File: src/rtl/pipeline_hazard_ctrl_pkg.sv
// ============================================================================
// Module   : hazard_ctrl_pkg
// Brief    : Shared types and helpers for the pipeline hazard controller.
// Revision : 1.0 - initial release
// ============================================================================
`default_nettype none

package hazard_ctrl_pkg;

  localparam int REG_IDX_W = 5;

  typedef enum logic [0:0] {
    RUN      = 1'b0,
    MEM_WAIT = 1'b1
  } hz_state_e;

  // Watchdog width for a given timeout; never narrower than one bit.
  function automatic int wd_width(input int timeout);
    return (timeout < 2) ? 1 : $clog2(timeout);
  endfunction

endpackage

`default_nettype wire

File: src/rtl/pipeline_hazard_ctrl_if.sv
// ============================================================================
// Module   : pipeline_hazard_ctrl_if
// Brief    : Hazard-detect inputs and pipeline-register controls.
//            Optional perf counter ports exist only with STALL_PERF_EN.
// Revision : 1.0 - initial release
// ============================================================================
`default_nettype none

interface pipeline_hazard_ctrl_if #(
  parameter int CNT_W = 32
);
  import hazard_ctrl_pkg::*;

  logic [REG_IDX_W-1:0] id_rs1_i;
  logic [REG_IDX_W-1:0] id_rs2_i;
  logic                 id_uses_rs2_i;
  logic                 id_branch_taken_i;
  logic                 ex_memread_i;
  logic [REG_IDX_W-1:0] ex_rd_i;
  logic                 mem_req_i;
  logic                 mem_ack_i;
  logic                 pc_write_o;
  logic                 ifid_write_o;
  logic                 ifid_flush_o;
  logic                 idex_flush_o;
  logic                 front_hold_o;
  logic                 memwb_bubble_o;
  logic                 mem_err_o;
`ifdef STALL_PERF_EN
  logic [CNT_W-1:0]     stall_cycles_o;
  logic [CNT_W-1:0]     flush_count_o;
`endif

  // Hazard controller side.
  modport master (
    input  id_rs1_i, id_rs2_i, id_uses_rs2_i, id_branch_taken_i,
           ex_memread_i, ex_rd_i, mem_req_i, mem_ack_i,
`ifdef STALL_PERF_EN
    output stall_cycles_o, flush_count_o,
`endif
    output pc_write_o, ifid_write_o, ifid_flush_o, idex_flush_o,
           front_hold_o, memwb_bubble_o, mem_err_o
  );

  // Pipeline side.
  modport slave (
    output id_rs1_i, id_rs2_i, id_uses_rs2_i, id_branch_taken_i,
           ex_memread_i, ex_rd_i, mem_req_i, mem_ack_i,
`ifdef STALL_PERF_EN
    input  stall_cycles_o, flush_count_o,
`endif
    input  pc_write_o, ifid_write_o, ifid_flush_o, idex_flush_o,
           front_hold_o, memwb_bubble_o, mem_err_o
  );

endinterface

`default_nettype wire

File: src/rtl/pipeline_hazard_ctrl_mem_wait_watchdog.sv
// ============================================================================
// Module   : mem_wait_watchdog
// Brief    : Clear/enable counter; tc_o flags the enabled cycle whose
//            increment reaches TIMEOUT-1.
// Revision : 1.0 - initial release
// ============================================================================
`default_nettype none

module mem_wait_watchdog #(
  parameter int TIMEOUT = 64,
  parameter int WD_W    = 6
) (
  input  wire logic clk_i,
  input  wire logic rst_n_i,
  input  wire logic clear_i,
  input  wire logic en_i,
  output logic      tc_o
);

  logic [WD_W-1:0] wd_q;
  logic [WD_W-1:0] wd_d;

  assign tc_o = en_i && (wd_q == WD_W'(TIMEOUT - 2));

  always_comb begin
    wd_d = wd_q;
    if (clear_i || tc_o) begin
      wd_d = '0;
    end else if (en_i) begin
      wd_d = wd_q + 1'b1;
    end
  end

  always_ff @(posedge clk_i or negedge rst_n_i) begin
    if (!rst_n_i) begin
      wd_q <= '0;
    end else begin
      wd_q <= wd_d;
    end
  end

endmodule

`default_nettype wire

File: src/rtl/pipeline_hazard_ctrl.sv
// ============================================================================
// Module   : pipeline_hazard_ctrl
// Brief    : Stall/flush producer for the 5-stage core: load-use, taken
//            branch and data-memory wait with watchdog. Option: STALL_PERF_EN.
// Revision : 1.0 - initial release
// ============================================================================
`default_nettype none

module pipeline_hazard_ctrl
  import hazard_ctrl_pkg::*;
#(
  parameter int MEM_TIMEOUT = 64,
  parameter int CNT_W       = 32
) (
  input  wire logic              clk_i,
  input  wire logic              rst_n_i,
  pipeline_hazard_ctrl_if.master hz
);

  localparam int WD_W = wd_width(MEM_TIMEOUT);

  hz_state_e state_q, state_d;
  logic      mem_err_q, mem_err_d;
  logic      wd_clr, wd_en, wd_tc;
  logic      mem_stall, load_use;
  logic      pc_write, ifid_write, ifid_flush, idex_flush, front_hold, memwb_bubble;

  mem_wait_watchdog #(
    .TIMEOUT (MEM_TIMEOUT),
    .WD_W    (WD_W)
  ) u_watchdog (
    .clk_i   (clk_i),
    .rst_n_i (rst_n_i),
    .clear_i (wd_clr),
    .en_i    (wd_en),
    .tc_o    (wd_tc)
  );

  assign load_use = hz.ex_memread_i && (hz.ex_rd_i != '0) &&
                    ((hz.ex_rd_i == hz.id_rs1_i) ||
                     (hz.id_uses_rs2_i && (hz.ex_rd_i == hz.id_rs2_i)));

  always_comb begin
    state_d      = state_q;
    mem_err_d    = mem_err_q;
    wd_clr       = 1'b0;
    wd_en        = 1'b0;
    mem_stall    = 1'b0;
    pc_write     = 1'b1;
    ifid_write   = 1'b1;
    ifid_flush   = 1'b0;
    idex_flush   = 1'b0;
    front_hold   = 1'b0;
    memwb_bubble = 1'b0;

    case (state_q)
      RUN: begin
        if (hz.mem_req_i && !hz.mem_ack_i) begin
          mem_stall = 1'b1;
          wd_clr    = 1'b1;
          state_d   = MEM_WAIT;
        end
      end
      MEM_WAIT: begin
        if (hz.mem_ack_i) begin
          wd_clr  = 1'b1;
          state_d = RUN;
        end else begin
          mem_stall = 1'b1;
          wd_en     = 1'b1;
          // Hung access: abandon it and let the pipeline move again.
          if (wd_tc) begin
            mem_err_d = 1'b1;
            state_d   = RUN;
          end
        end
      end
      default: state_d = RUN;
    endcase

    if (mem_stall) begin
      pc_write     = 1'b0;
      ifid_write   = 1'b0;
      front_hold   = 1'b1;
      memwb_bubble = 1'b1;
    end else if (load_use) begin
      pc_write   = 1'b0;
      ifid_write = 1'b0;
      idex_flush = 1'b1;
    end else if (hz.id_branch_taken_i) begin
      ifid_flush = 1'b1;
    end

    // Keep the pipeline empty for as long as reset is held.
    if (!rst_n_i) begin
      pc_write     = 1'b0;
      ifid_write   = 1'b0;
      ifid_flush   = 1'b1;
      idex_flush   = 1'b1;
      front_hold   = 1'b0;
      memwb_bubble = 1'b1;
    end
  end

  always_ff @(posedge clk_i or negedge rst_n_i) begin
    if (!rst_n_i) begin
      state_q   <= RUN;
      mem_err_q <= 1'b0;
    end else begin
      state_q   <= state_d;
      mem_err_q <= mem_err_d;
    end
  end

  assign hz.pc_write_o     = pc_write;
  assign hz.ifid_write_o   = ifid_write;
  assign hz.ifid_flush_o   = ifid_flush;
  assign hz.idex_flush_o   = idex_flush;
  assign hz.front_hold_o   = front_hold;
  assign hz.memwb_bubble_o = memwb_bubble;
  assign hz.mem_err_o      = mem_err_q;

`ifdef STALL_PERF_EN
  logic [CNT_W-1:0] stall_cnt_q, stall_cnt_d;
  logic [CNT_W-1:0] flush_cnt_q, flush_cnt_d;

  always_comb begin
    stall_cnt_d = stall_cnt_q;
    flush_cnt_d = flush_cnt_q;
    if (!pc_write && (stall_cnt_q != '1)) begin
      stall_cnt_d = stall_cnt_q + 1'b1;
    end
    if (ifid_flush && (flush_cnt_q != '1)) begin
      flush_cnt_d = flush_cnt_q + 1'b1;
    end
  end

  always_ff @(posedge clk_i or negedge rst_n_i) begin
    if (!rst_n_i) begin
      stall_cnt_q <= '0;
      flush_cnt_q <= '0;
    end else begin
      stall_cnt_q <= stall_cnt_d;
      flush_cnt_q <= flush_cnt_d;
    end
  end

  assign hz.stall_cycles_o = stall_cnt_q;
  assign hz.flush_count_o  = flush_cnt_q;
`endif

endmodule

`default_nettype wire

File: src/flat_wrapper.sv
// flat-port wrapper written by rule: the top's interface ports become plain ports
module pipeline_hazard_ctrl_flat import hazard_ctrl_pkg::*;
#(
  parameter int MEM_TIMEOUT = 64,
  parameter int CNT_W       = 32
)
  (clk_i, rst_n_i, hz_id_rs1_i, hz_id_rs2_i, hz_id_uses_rs2_i, hz_id_branch_taken_i, hz_ex_memread_i, hz_ex_rd_i, hz_mem_req_i, hz_mem_ack_i, hz_pc_write_o, hz_ifid_write_o, hz_ifid_flush_o, hz_idex_flush_o, hz_front_hold_o, hz_memwb_bubble_o, hz_mem_err_o);
  pipeline_hazard_ctrl_if #(.CNT_W(CNT_W)) hz_i ();
  input  wire logic clk_i;
  input  wire logic rst_n_i;
  input wire logic [$bits(hz_i.id_rs1_i)-1:0] hz_id_rs1_i;
  input wire logic [$bits(hz_i.id_rs2_i)-1:0] hz_id_rs2_i;
  input wire logic [$bits(hz_i.id_uses_rs2_i)-1:0] hz_id_uses_rs2_i;
  input wire logic [$bits(hz_i.id_branch_taken_i)-1:0] hz_id_branch_taken_i;
  input wire logic [$bits(hz_i.ex_memread_i)-1:0] hz_ex_memread_i;
  input wire logic [$bits(hz_i.ex_rd_i)-1:0] hz_ex_rd_i;
  input wire logic [$bits(hz_i.mem_req_i)-1:0] hz_mem_req_i;
  input wire logic [$bits(hz_i.mem_ack_i)-1:0] hz_mem_ack_i;
  output wire logic [$bits(hz_i.pc_write_o)-1:0] hz_pc_write_o;
  output wire logic [$bits(hz_i.ifid_write_o)-1:0] hz_ifid_write_o;
  output wire logic [$bits(hz_i.ifid_flush_o)-1:0] hz_ifid_flush_o;
  output wire logic [$bits(hz_i.idex_flush_o)-1:0] hz_idex_flush_o;
  output wire logic [$bits(hz_i.front_hold_o)-1:0] hz_front_hold_o;
  output wire logic [$bits(hz_i.memwb_bubble_o)-1:0] hz_memwb_bubble_o;
  output wire logic [$bits(hz_i.mem_err_o)-1:0] hz_mem_err_o;
  assign hz_i.id_rs1_i = hz_id_rs1_i;
  assign hz_i.id_rs2_i = hz_id_rs2_i;
  assign hz_i.id_uses_rs2_i = hz_id_uses_rs2_i;
  assign hz_i.id_branch_taken_i = hz_id_branch_taken_i;
  assign hz_i.ex_memread_i = hz_ex_memread_i;
  assign hz_i.ex_rd_i = hz_ex_rd_i;
  assign hz_i.mem_req_i = hz_mem_req_i;
  assign hz_i.mem_ack_i = hz_mem_ack_i;
  assign hz_pc_write_o = hz_i.pc_write_o;
  assign hz_ifid_write_o = hz_i.ifid_write_o;
  assign hz_ifid_flush_o = hz_i.ifid_flush_o;
  assign hz_idex_flush_o = hz_i.idex_flush_o;
  assign hz_front_hold_o = hz_i.front_hold_o;
  assign hz_memwb_bubble_o = hz_i.memwb_bubble_o;
  assign hz_mem_err_o = hz_i.mem_err_o;
  pipeline_hazard_ctrl #(.MEM_TIMEOUT(MEM_TIMEOUT), .CNT_W(CNT_W)) u_core (.clk_i(clk_i), .rst_n_i(rst_n_i), .hz(hz_i));
endmodule
File: config.mk
export PLATFORM = asap7
export DESIGN_NAME = pipeline_hazard_ctrl_flat
export DESIGN_NICKNAME = d
export VERILOG_FILES = /design/src/rtl/pipeline_hazard_ctrl_pkg.sv /design/src/rtl/pipeline_hazard_ctrl_if.sv /design/src/rtl/pipeline_hazard_ctrl_mem_wait_watchdog.sv /design/src/rtl/pipeline_hazard_ctrl.sv /design/src/flat_wrapper.sv
export SDC_FILE = /design/constraint.sdc
export NUM_CORES = 1
export LEC_CHECK = 0
export ABC_CLOCK_PERIOD_IN_PS = 460
export BUFFER_PORTS_ARGS = -buffer_cell BUFx2_ASAP7_75t_R
export CAP_MARGIN = 20
export CORE_AREA = 1 1 5.8 6
export CORNER = WC
export DETAILED_ROUTE_END_ITERATION = 10
export DIE_AREA = 0 0 6.8 7
export PLACE_DENSITY = 0.73
export SLEW_MARGIN = 20
export SYNTH_ARGS = -nofsm -noshare
export SYNTH_HDL_FRONTEND = slang
export SYNTH_HIERARCHICAL = 1
export SYNTH_MINIMUM_KEEP_SIZE = 0
export SYNTH_SLANG_ARGS = --single-unit
File: constraint.sdc
# times in ps, capacitances in fF
create_clock -name clk_i -period 460 [get_ports clk_i]
set_input_delay 92 -clock clk_i [delete_from_list [all_inputs] [get_ports clk_i]]
set_output_delay 92 -clock clk_i [all_outputs]
set_load 0.5 [all_outputs]
# After elaboration in Yosys (flattened, before gate mapping)
# Index checks and enable logic that the tools add are counted.
[word_totals] input_bits=22 elab_cells=44 ff_bits=8 out_inout_bits=7
[classes] n_reduce_logical=11 bitwise_logic=2 n_eq_ne=3 muxes=24 add_sub_neg=1
[op_table] cell="2-to-1 mux 1 bit" count=19
[op_table] cell="2-to-1 mux 6 bit" count=2
[op_table] cell="== test 5 bit" count=2
[op_table] cell="adder 6 x 1 -> 6 bit, second input constant" count=1
[op_table] cell="== test 6 bit, second input constant" count=1
[op_table] cell="one-hot mux 1 bit (2 select lines)" count=3
[op_table] cell="logical AND 1 bit" count=5
[op_table] cell="nonzero test 5 bit" count=1
[op_table] cell="AND reduction 3 bit" count=1
[op_table] cell="logical OR 1 bit" count=2
[op_table] cell="NOT 1 bit" count=2
[op_table] cell="nonzero test 2 bit" count=1
[op_table] cell="zero test 1 bit" count=1

# Longest topological paths before layout
# Gate-level depths: netlist (run 1).
[logic_depth] word_depth=7 mapped_depth=7 depth_no_buf=7

# Modules after synthesis
# The synthesis (run 1) kept the hierarchy.
[modules_own_cells] module="mem_wait_watchdog" cells_per_inst=43 area_per_inst_um2=5.861 instances=1 seq_area_each_um2=2.274
[modules_own_cells] module="pipeline_hazard_ctrl" cells_per_inst=40 area_per_inst_um2=4.841 instances=1 seq_area_each_um2=0.758

# Worst setup path before layout (run 1)
# No wires, ideal clock.
[synth_timing] kind="in2out" from="in hz_ex_rd_i[4]" to="out hz_pc_write_o" t_arrival_ps=333.3 n_path_buf=2 slack_ps=34.7 required_ps=368.0 stages=6 cell_sequence="XOR2x1 > OR5x1 > OA21x2 > OA211x2 > BUFx6f > BUFx2"
[synth_between] elab_chain_len=7 word_cells_on_any_way=10 cone_classes="eq/ne: 2; mux: 3; reduce/logical: 5"
[synth_lines] element="start, declared" line="flat_wrapper.sv:16" rtl="input wire logic [$bits(hz_i.ex_rd_i)-1:0] hz_ex_rd_i;"
[synth_lines] element="== test 5 bit" line="pipeline_hazard_ctrl.sv:41" rtl="(hz.id_uses_rs2_i && (hz.ex_rd_i == hz.id_rs2_i)));"
[synth_lines] element="logical AND 1 bit" line="pipeline_hazard_ctrl.sv:41"
[synth_lines] element="logical OR 1 bit" line="pipeline_hazard_ctrl.sv:40" rtl="((hz.ex_rd_i == hz.id_rs1_i) ||"
[synth_lines] element="logical AND 1 bit *" line="pipeline_hazard_ctrl.sv:39" rtl="assign load_use = hz.ex_memread_i && (hz.ex_rd_i != '0) &&"
[synth_lines] element="2-to-1 mux 1 bit * (3 in series)"
[synth_lines] element="end, declared" line="flat_wrapper.sv:19" rtl="output wire logic [$bits(hz_i.pc_write_o)-1:0] hz_pc_write_o;"
# Mark *: on every way between the ends. The rest lies on a longest branch, timed or not.

# Worst setup path after layout (run 1)
[layout_timing] from="reg u_core.state_q" to="out hz_pc_write_o"
[layout_between] elab_chain_len=4
[layout_lines] element="start, declared" line="pipeline_hazard_ctrl.sv:22" rtl="hz_state_e state_q, state_d;"
[layout_lines] element="start signal, assigned" line="pipeline_hazard_ctrl.sv:110" rtl="state_q <= state_d;"
[layout_lines] element="NOT 1 bit" line="pipeline_hazard_ctrl.sv:56" rtl="case (state_q)"
[layout_lines] element="one-hot mux 1 bit (2 select lines) *" line="pipeline_hazard_ctrl.sv:56"
[layout_lines] element="2-to-1 mux 1 bit *" line="pipeline_hazard_ctrl.sv:81" rtl="if (mem_stall) begin"
[layout_lines] element="2-to-1 mux 1 bit *" line="pipeline_hazard_ctrl.sv:95" rtl="if (!rst_n_i) begin"
# Marked as above.

==> impl_metrics.ini, run 1 <==
[timing]
relSlewSlack_pct = 64.6
slew_violations = 0
period_minus_slack_ps = 445
rsz0062_at_grt = false
fin_worst_skew_ps = 3.81
period_share_pct = 96.7
tns_ps = 0
clock.fmax_mhz = 2250
hold_viol = 0
finalSetupViolCount = 0
worstMarginPinSlew_ps = 113

[power_and_ir_drop]
power.density_nw_per_um2 = 2850
peakVddDrop_mv = 0.964
power.leakage_uw = 0.133
finalPower_uw = 40.5

[floorplanning]
rows = 18
start_util_pct = 46.3
coreArea_sq_um = 23.1
num_io_pins = 29
dieArea_sq_um = 47.6
die_y_um = 7
die_w_um = 6.80

[worst_hold_path]
hp-class = in -> async

[global_route]
grt_pass1_vias = 865
grt_max_degree = 9
gr-total-overflow = 0
grt_util_all_layers_pct = 5.78
grt_pass1_wl_um = 349

[clock_network]
clock_latency_ps = 55
cts-resized-gates = 0
cts_max_path_buffers = 2
cts_setup_buffers = 0
cts_tree = done
cts_buffers = 3
postCtsHoldBufs = 0
htree_levels = 1
clock_sinks = 8
clkSlewWorstSetupHoldPaths_ps = 25
root_buffer = BUFx2

[logic_synthesis]
synth_area_leaders = DFFASRHQNx1, XOR2x2, AO21x1, INVx1, NAND2x1
synth_warnings = 34
synthAdderAreaFrac_pct = 0
yosysUniqueCellTypes = 26
synth_area_per_cell_sq_um = 0.129
async_flop_share_pct = 100
syn-cell-area_sq_um = 10.7
yosysTopAreaCell = DFFASRHQNx1
synth_comb_area_leader = simple AND/OR/NAND/NOR gates
syn_inst = 83
synthTopCellsByCount = INVx1, DFFASRHQNx1, AO21x1, XOR2x2, NAND2x1
ys_dominant_reg_cell = DFFASRHQNx1
yosys.area_share.simple_pct = 27.9
yosysMostFrequentCell = INVx1
synth_compound_area_share_pct = 18.8
synth_seq_cells = 8
synth_xor_area_share_pct = 16.8
synth-seq-area-share_pct = 28.3
synth_top_area_share_pct = 28.3

[critical_path]
crit_required_ps = 368
worstSetupStartpointType = flip-flop
cp-end-kind = output pin
path_class = reg -> out
crit_fanout = 6
arrival_ps = 353

[place]
placed_area_sq_um = 14.0
gp_congestion = 0.489
port_buffers = 28
hpwl_um = 180
placed_cells = 153

[route]
via_per_inst = 5.44
wl_per_cell_um = 1.32
first_pass_iters = 2
via_count = 848
drt_wl_total_um = 206
ant_nets = 0
drtIter0Drc = 2
drcViolationCount = 0

[layout]
n_antenna_cell = 0
area_growth_pct = 32.7
nFillCells = 125
final_cell_count_no_fill = 156
drive_above_1_share_pct = 46.7
final_design_area_no_fill_sq_um = 14.2
fin_nets = 144

[status]
outcome = complete, no violations

[run]
max-cap-violations = 0
[metal layers]
layer	track usage [%]	wire length [um]	up-vias
M7	0	0	-
M4	2.60	19	22
M3	10.6	97	54
M1	-	-	340
M2	12.4	69	432
M6	0	0	0
M5	3.01	19	0
[per-stage QoR]
step | hold slack, ps | util [%] | setup slack [ps]
CTS | 77.6 | 61.5 | 14.2
global route | 77.9 | 61.5 | 5.62
detailed placement | 101 | 60.5 | 17.7
global placement | 98.7 | 60.5 | 19.2
floorplan | 63.8 | - | 34.7
finish | 78.5 | 61.5 | 15.3
[path summary, 6_finish.rpt]
| path | start | endpoint | slack (ps) | cells past startpoint |
|---|---|---|---|---|
| max in group asynchronous | rst_n_i | u_core/u_watchdog/wd_q[3] | 355 | 2 |
| setup / recovery | u_core/state_q | hz_pc_write_o | 15 | 4 |
| setup reg to reg | u_core/state_q | u_core/u_watchdog/wd_q[4] | 70 | 6 |
| min in group clk_i | hz_mem_ack_i | u_core/state_q | 89 | 4 |
| hold reg to reg | u_core/hz.mem_err_o | u_core/hz.mem_err_o | 99 | 2 |
| hold / removal | rst_n_i | u_core/hz.mem_err_o | 78 | 2 |
[sequential cells by signal, indices dropped and copies added (netlist names)]
| register | count |
|---|---|
| u_core/u_watchdog/wd_q | 6 |
| u_core/hz.mem_err_o | 1 |
| u_core/state_q | 1 |
[critical path, cell delays in order, from the launching register on]
cell and delay, ps:
DFFASRHQNx1 106, INVx1 42, OAI21x1 43, OA211x2 74, BUFx2 31
[cell usage in the layout, fill, tap and decap left out, drive strengths merged, types with 4 or more instances in the layout]
cell type / synthesis / final
DFFASRHQN: 8 / 8
NAND2: 6 / 6
XOR2: 9 / 9
OA21: 4 / 4
NOR2: 4 / 4
TIEHI: 2 / 8
BUF: 2 / 33
AO21: 7 / 7
INV: 13 / 13
[layout make-up]
type | instances | area (sq um) | area share, %
tie cells | 8 | 0.350 | 2.46
well taps | 36 | 1.05 | 7.39
flip-flops and latches | 8 | 3.03 | 21.4
inverters | 13 | 0.569 | 4.00
multi-input cells | 58 | 6.79 | 47.8
clock buffers | 3 | 0.219 | 1.54
repair buffers | 30 | 2.19 | 15.4
[where the power goes]
group          total (uW)  switching, uW  internal (uW)
sequential           13.9           1.99           11.9
combinational        16.0           6.91           8.99
clock                10.6           5.37           5.18
[cell families (layout without fill, tap and decap cells)]
group | Yosys count | count (layout)
buffers and inverters | 15 | 46
and+or+nand+nor | 28 | 28
AOI/OAI and AO/OA | 19 | 19
xor gates and xnor gates | 11 | 11
DFF | 8 | 8
other | 2 | 8
No activity file was read; power rests on OpenSTA's default activity.
==> run 2, diff against run 1 <==
--- a/config.mk
+++ b/config.mk
@@ -8,11 +8,13 @@
 export ABC_CLOCK_PERIOD_IN_PS = 460
 export BUFFER_PORTS_ARGS = -buffer_cell BUFx2_ASAP7_75t_R
 export CAP_MARGIN = 20
-export CORE_AREA = 1 1 5.8 6
+export CELL_PAD_IN_SITES_DETAIL_PLACEMENT = 0
+export CELL_PAD_IN_SITES_GLOBAL_PLACEMENT = 1
+export CORE_AREA = 1 1 6.5 6.7
 export CORNER = WC
 export DETAILED_ROUTE_END_ITERATION = 10
-export DIE_AREA = 0 0 6.8 7
-export PLACE_DENSITY = 0.73
+export DIE_AREA = 0 0 7.5 7.7
+export PLACE_DENSITY_LB_ADDON = 0.1
 export SLEW_MARGIN = 20
 export SYNTH_ARGS = -nofsm -noshare
 export SYNTH_HDL_FRONTEND = slang
==> impl_metrics.ini, run 2 (synthesis results as in run 1) <==
[status]
outcome = complete, no violations

[power_and_ir_drop]
peakVddDrop_mv = 1.60
power.leakage_uw = 0.133
power.density_nw_per_um2 = 2830

[clock_network]
postCtsHoldBufs = 0
cts_max_path_buffers = 2
cts-resized-gates = 0
clock_sinks = 8
clock_latency_ps = 56
htree_levels = 1
cts_tree = done
root_buffer = BUFx2
cts_setup_buffers = 0
cts_buffers = 3
clkSlewWorstSetupHoldPaths_ps = 25

[route]
drt_wl_total_um = 200
via_per_inst = 5.17
drtIter0Drc = 6
via_count = 827
wl_per_cell_um = 1.25
first_pass_iters = 3
ant_nets = 0
drcViolationCount = 0

[critical_path]
reg2reg_depth = 6
crit_fanout = 3
crit_required_ps = 368
worstSetupStartpointType = primary input
path_class = in -> out
cp-end-kind = output pin
arrival_ps = 351

[global_route]
gr-total-overflow = 0
grt_max_degree = 10
grt_util_all_layers_pct = 4.61
grt_pass1_wl_um = 344
grt_pass1_vias = 866

[timing]
tns_ps = 0
setup_slack_ps = 16.7
rsz0062_at_grt = false
period_minus_slack_ps = 443
clock.fmax_mhz = 2260
relSlewSlack_pct = 63.8
period_share_pct = 96.4
hold_viol = 0
worstMarginPinSlew_ps = 116
slew_violations = 0
whs_ps = 33.7
fin_worst_skew_ps = 3.07
finalSetupViolCount = 0

[floorplanning]
dieArea_sq_um = 57.8
start_util_pct = 36.3
rows = 20
num_io_pins = 29
die_w_um = 7.50
die_y_um = 7.70
coreArea_sq_um = 29.5

[layout]
largest_reg_flops = 6
final_design_area_no_fill_sq_um = 14.3
layout_common_cells = BUFx2, INVx1, DFFASRHQNx1, TIEHIx1
n_antenna_cell = 0
drive_above_1_share_pct = 46.7
final_cell_count_no_fill = 160
area_growth_pct = 33.8
final_common_cell = BUFx2
fin_nets = 144
regMostFlops = u_core/u_watchdog/wd_q

[place]
gp_congestion = 0.484
hpwl_um = 172
port_buffers = 28
placed_area_sq_um = 14.1
dp_slack_ps = 15.7
placed_cells = 157

[run]
max-cap-violations = 0

[worst_hold_path]
hp-class = in -> async
## run 2: cell counts in the layout (fill, tap and decap cells not counted)
Identical to the previous run, type by type.
## run 2: worst max-delay path: stages
cell and delay [ps]:
BUFx2 31, XOR2x1 38, OR5x1 72, OA21x2 34
OA211x2 51, BUFx2 31
## run 2: final cells by class
| class | instances | area, sq um |
|---|---|---|
| tie cells | 8 | 0.350 |
| flip-flops and latches | 8 | 3.03 |
| inverters | 13 | 0.569 |
| fillers | 171 | 15.1 |
| multi-input cells | 58 | 6.79 |
| repair buffers | 30 | 2.19 |
| clock buffers | 3 | 0.219 |
| well taps | 40 | 1.17 |
## run 2: path summary, 6_finish.rpt
check                               startpoint                        end  slack [ps]
min in group clk_i                hz_mem_ack_i             u_core/state_q          87
min reg2reg                u_core/hz.mem_err_o        u_core/hz.mem_err_o          98
max in group asynchronous              rst_n_i  u_core/u_watchdog/wd_q[3]         351
max reg2reg                     u_core/state_q  u_core/u_watchdog/wd_q[4]          78
min                                    rst_n_i  u_core/u_watchdog/wd_q[0]          34
max                              hz_ex_rd_i[4]              hz_pc_write_o          17
## run 2: metal layers
metal	GRT usage, %	vias to the layer above	wire length, um
M1	-	339	-
M2	10.4	428	80
M3	8.03	44	87
M4	1.91	16	17
M5	2.44	0	14
M6	0	0	0
M7	0	-	0
## run 2: report_power, final
| group | total [uW] | internal (uW) | switching [uW] |
|---|---|---|---|
| logic | 15.9 | 8.99 | 6.80 |
| clock network | 10.8 | 5.19 | 5.57 |
| registers | 13.9 | 11.9 | 1.99 |
## run 2: metrics by stage
stage	power, uW	utilization [%]
6_report	40.6	48.6
5_1_grt	42.5	48.6
3_3_place_gp	30.1	47.9
2_1_floorplan	24.9	-
4_1_cts	41.1	48.6
3_5_place_dp	30.1	47.9
==> run 3, diff against run 2 <==
--- a/config.mk
+++ b/config.mk
@@ -6,14 +6,14 @@
 export NUM_CORES = 1
 export LEC_CHECK = 0
 export ABC_CLOCK_PERIOD_IN_PS = 460
-export BUFFER_PORTS_ARGS = -buffer_cell BUFx2_ASAP7_75t_R
 export CAP_MARGIN = 20
 export CELL_PAD_IN_SITES_DETAIL_PLACEMENT = 0
 export CELL_PAD_IN_SITES_GLOBAL_PLACEMENT = 1
-export CORE_AREA = 1 1 6.5 6.7
+export CORE_AREA = 1 1 6 6.2
 export CORNER = WC
 export DETAILED_ROUTE_END_ITERATION = 10
-export DIE_AREA = 0 0 7.5 7.7
+export DIE_AREA = 0 0 7 7.2
+export DONT_BUFFER_PORTS = 1
 export PLACE_DENSITY_LB_ADDON = 0.1
 export SLEW_MARGIN = 20
 export SYNTH_ARGS = -nofsm -noshare
==> impl_metrics.ini, run 3 (synthesis results as in run 1) <==
[layout]
layout_common_cells = INVx1, DFFASRHQNx1, TIEHIx1
area_growth_pct = 14.3
final_common_cell = INVx1
largest_reg_flops = 6
fin_nets = 117
drive_above_1_share_pct = 31.2
n_antenna_cell = 0
regMostFlops = u_core/u_watchdog/wd_q
final_design_area_no_fill_sq_um = 12.2

[timing]
relSlewSlack_pct = 64.9
finalSetupViolCount = 0
period_share_pct = 89.9
rsz0062_at_grt = false
clock.fmax_mhz = 2420
setup_slack_ps = 46.2
worstMarginPinSlew_ps = 112
slew_violations = 0
tns_ps = 0
period_minus_slack_ps = 414
fin_worst_skew_ps = 2.82
hold_viol = 0

[critical_path]
worstSetupStartpointType = flip-flop
cp-end-kind = output pin
crit_fanout = 6
crit_required_ps = 368
path_class = reg -> out
arrival_ps = 322

[power_and_ir_drop]
power.density_nw_per_um2 = 2980
peakVddDrop_mv = 1.29
power.leakage_uw = 0.105

[worst_hold_path]
hp-class = in -> async

[floorplanning]
rows = 18
coreArea_sq_um = 24.1
die_y_um = 7.20
start_util_pct = 44.3
dieArea_sq_um = 50.4
die_w_um = 7
num_io_pins = 29

[route]
wl_per_cell_um = 1.51
drtIter0Drc = 13
via_per_inst = 5.74
drcViolationCount = 0
drt_wl_total_um = 195
first_pass_iters = 2
via_count = 740
ant_nets = 0

[global_route]
grt_max_degree = 8
grt_util_all_layers_pct = 4.96
gr-total-overflow = 0
grt_pass1_vias = 721
grt_pass1_wl_um = 310

[clock_network]
clkSlewWorstSetupHoldPaths_ps = 25
cts_setup_buffers = 0
cts_max_path_buffers = 2
htree_levels = 1
cts_tree = done
cts_buffers = 3
clock_latency_ps = 55
root_buffer = BUFx2
clock_sinks = 8

[place]
hpwl_um = 151
gp_congestion = 0.480
placed_area_sq_um = 11.9
dp_slack_ps = 80.6
port_buffers = 0

[status]
outcome = complete, no violations

[run]
max-cap-violations = 0
[run 3: cell count changes in the layout (fill, tap and decap cells not counted), sizes merged]
cell  delta
BUF     -27
[run 3: path summary, 6_finish.rpt]
check	from	endpoint	slack (ps)	cells past startpoint
setup reg to reg	u_core/state_q	u_core/u_watchdog/wd_q[4]	81	6
hold reg to reg	u_core/hz.mem_err_o	u_core/hz.mem_err_o	101	2
min in group clk_i	hz_mem_ack_i	u_core/state_q	60	3
setup / recovery	u_core/state_q	hz_ifid_write_o	46	3
hold / removal	rst_n_i	u_core/state_q	22	1
max in group asynchronous	rst_n_i	u_core/u_watchdog/wd_q[0]	410	1
[run 3: layer usage]
metal  routed length (um)  global-route usage, %
M4                     20                   3.20
M3                     86                   9.06
M7                      0                      0
M5                     10                   1.46
M6                      0                      0
M2                     77                   10.7
[run 3: what timing repair did]
action | CTS | global route
hold endpoints to repair | 7 | 0
resized for setup | 0 | 0
hold buffers | 2 | 0
[run 3: area by class of cell]
| type | count | area (sq um) |
|---|---|---|
| fillers | 140 | 11.9 |
| multi-input cells | 58 | 6.79 |
| flip-flops and latches | 8 | 3.03 |
| well taps | 36 | 1.05 |
| inverters | 13 | 0.569 |
| tie cells | 8 | 0.350 |
| clock buffers | 3 | 0.219 |
| repair buffers | 3 | 0.219 |
[run 3: power by group]
group | switching (uW) | internal, uW
registers | 1.99 | 11.9
logic | 5.09 | 6.67
clock network | 5.53 | 5.19
total | 12.6 | 23.8
[run 3: worst max-delay path, cell delays in order, from the launching register on]
cell         delay (ps)
DFFASRHQNx1         105
INVx1                41
OAI21x1              44
OA211x2              76
[run 3: per-stage QoR]
stage | instances | utilization, % | power, uW | hold WS (ps)
5_1_grt | 129 | 50.7 | 38.3 | 19.2
6_report | 129 | 50.7 | 36.5 | 21.8
3_3_place_gp | 124 | 49.2 | 25.5 | 64.1
4_1_cts | 129 | 50.7 | 36.8 | 21.5
3_5_place_dp | 124 | 49.2 | 25.4 | 64.1
2_1_floorplan | 89 | - | 24.9 | 63.8
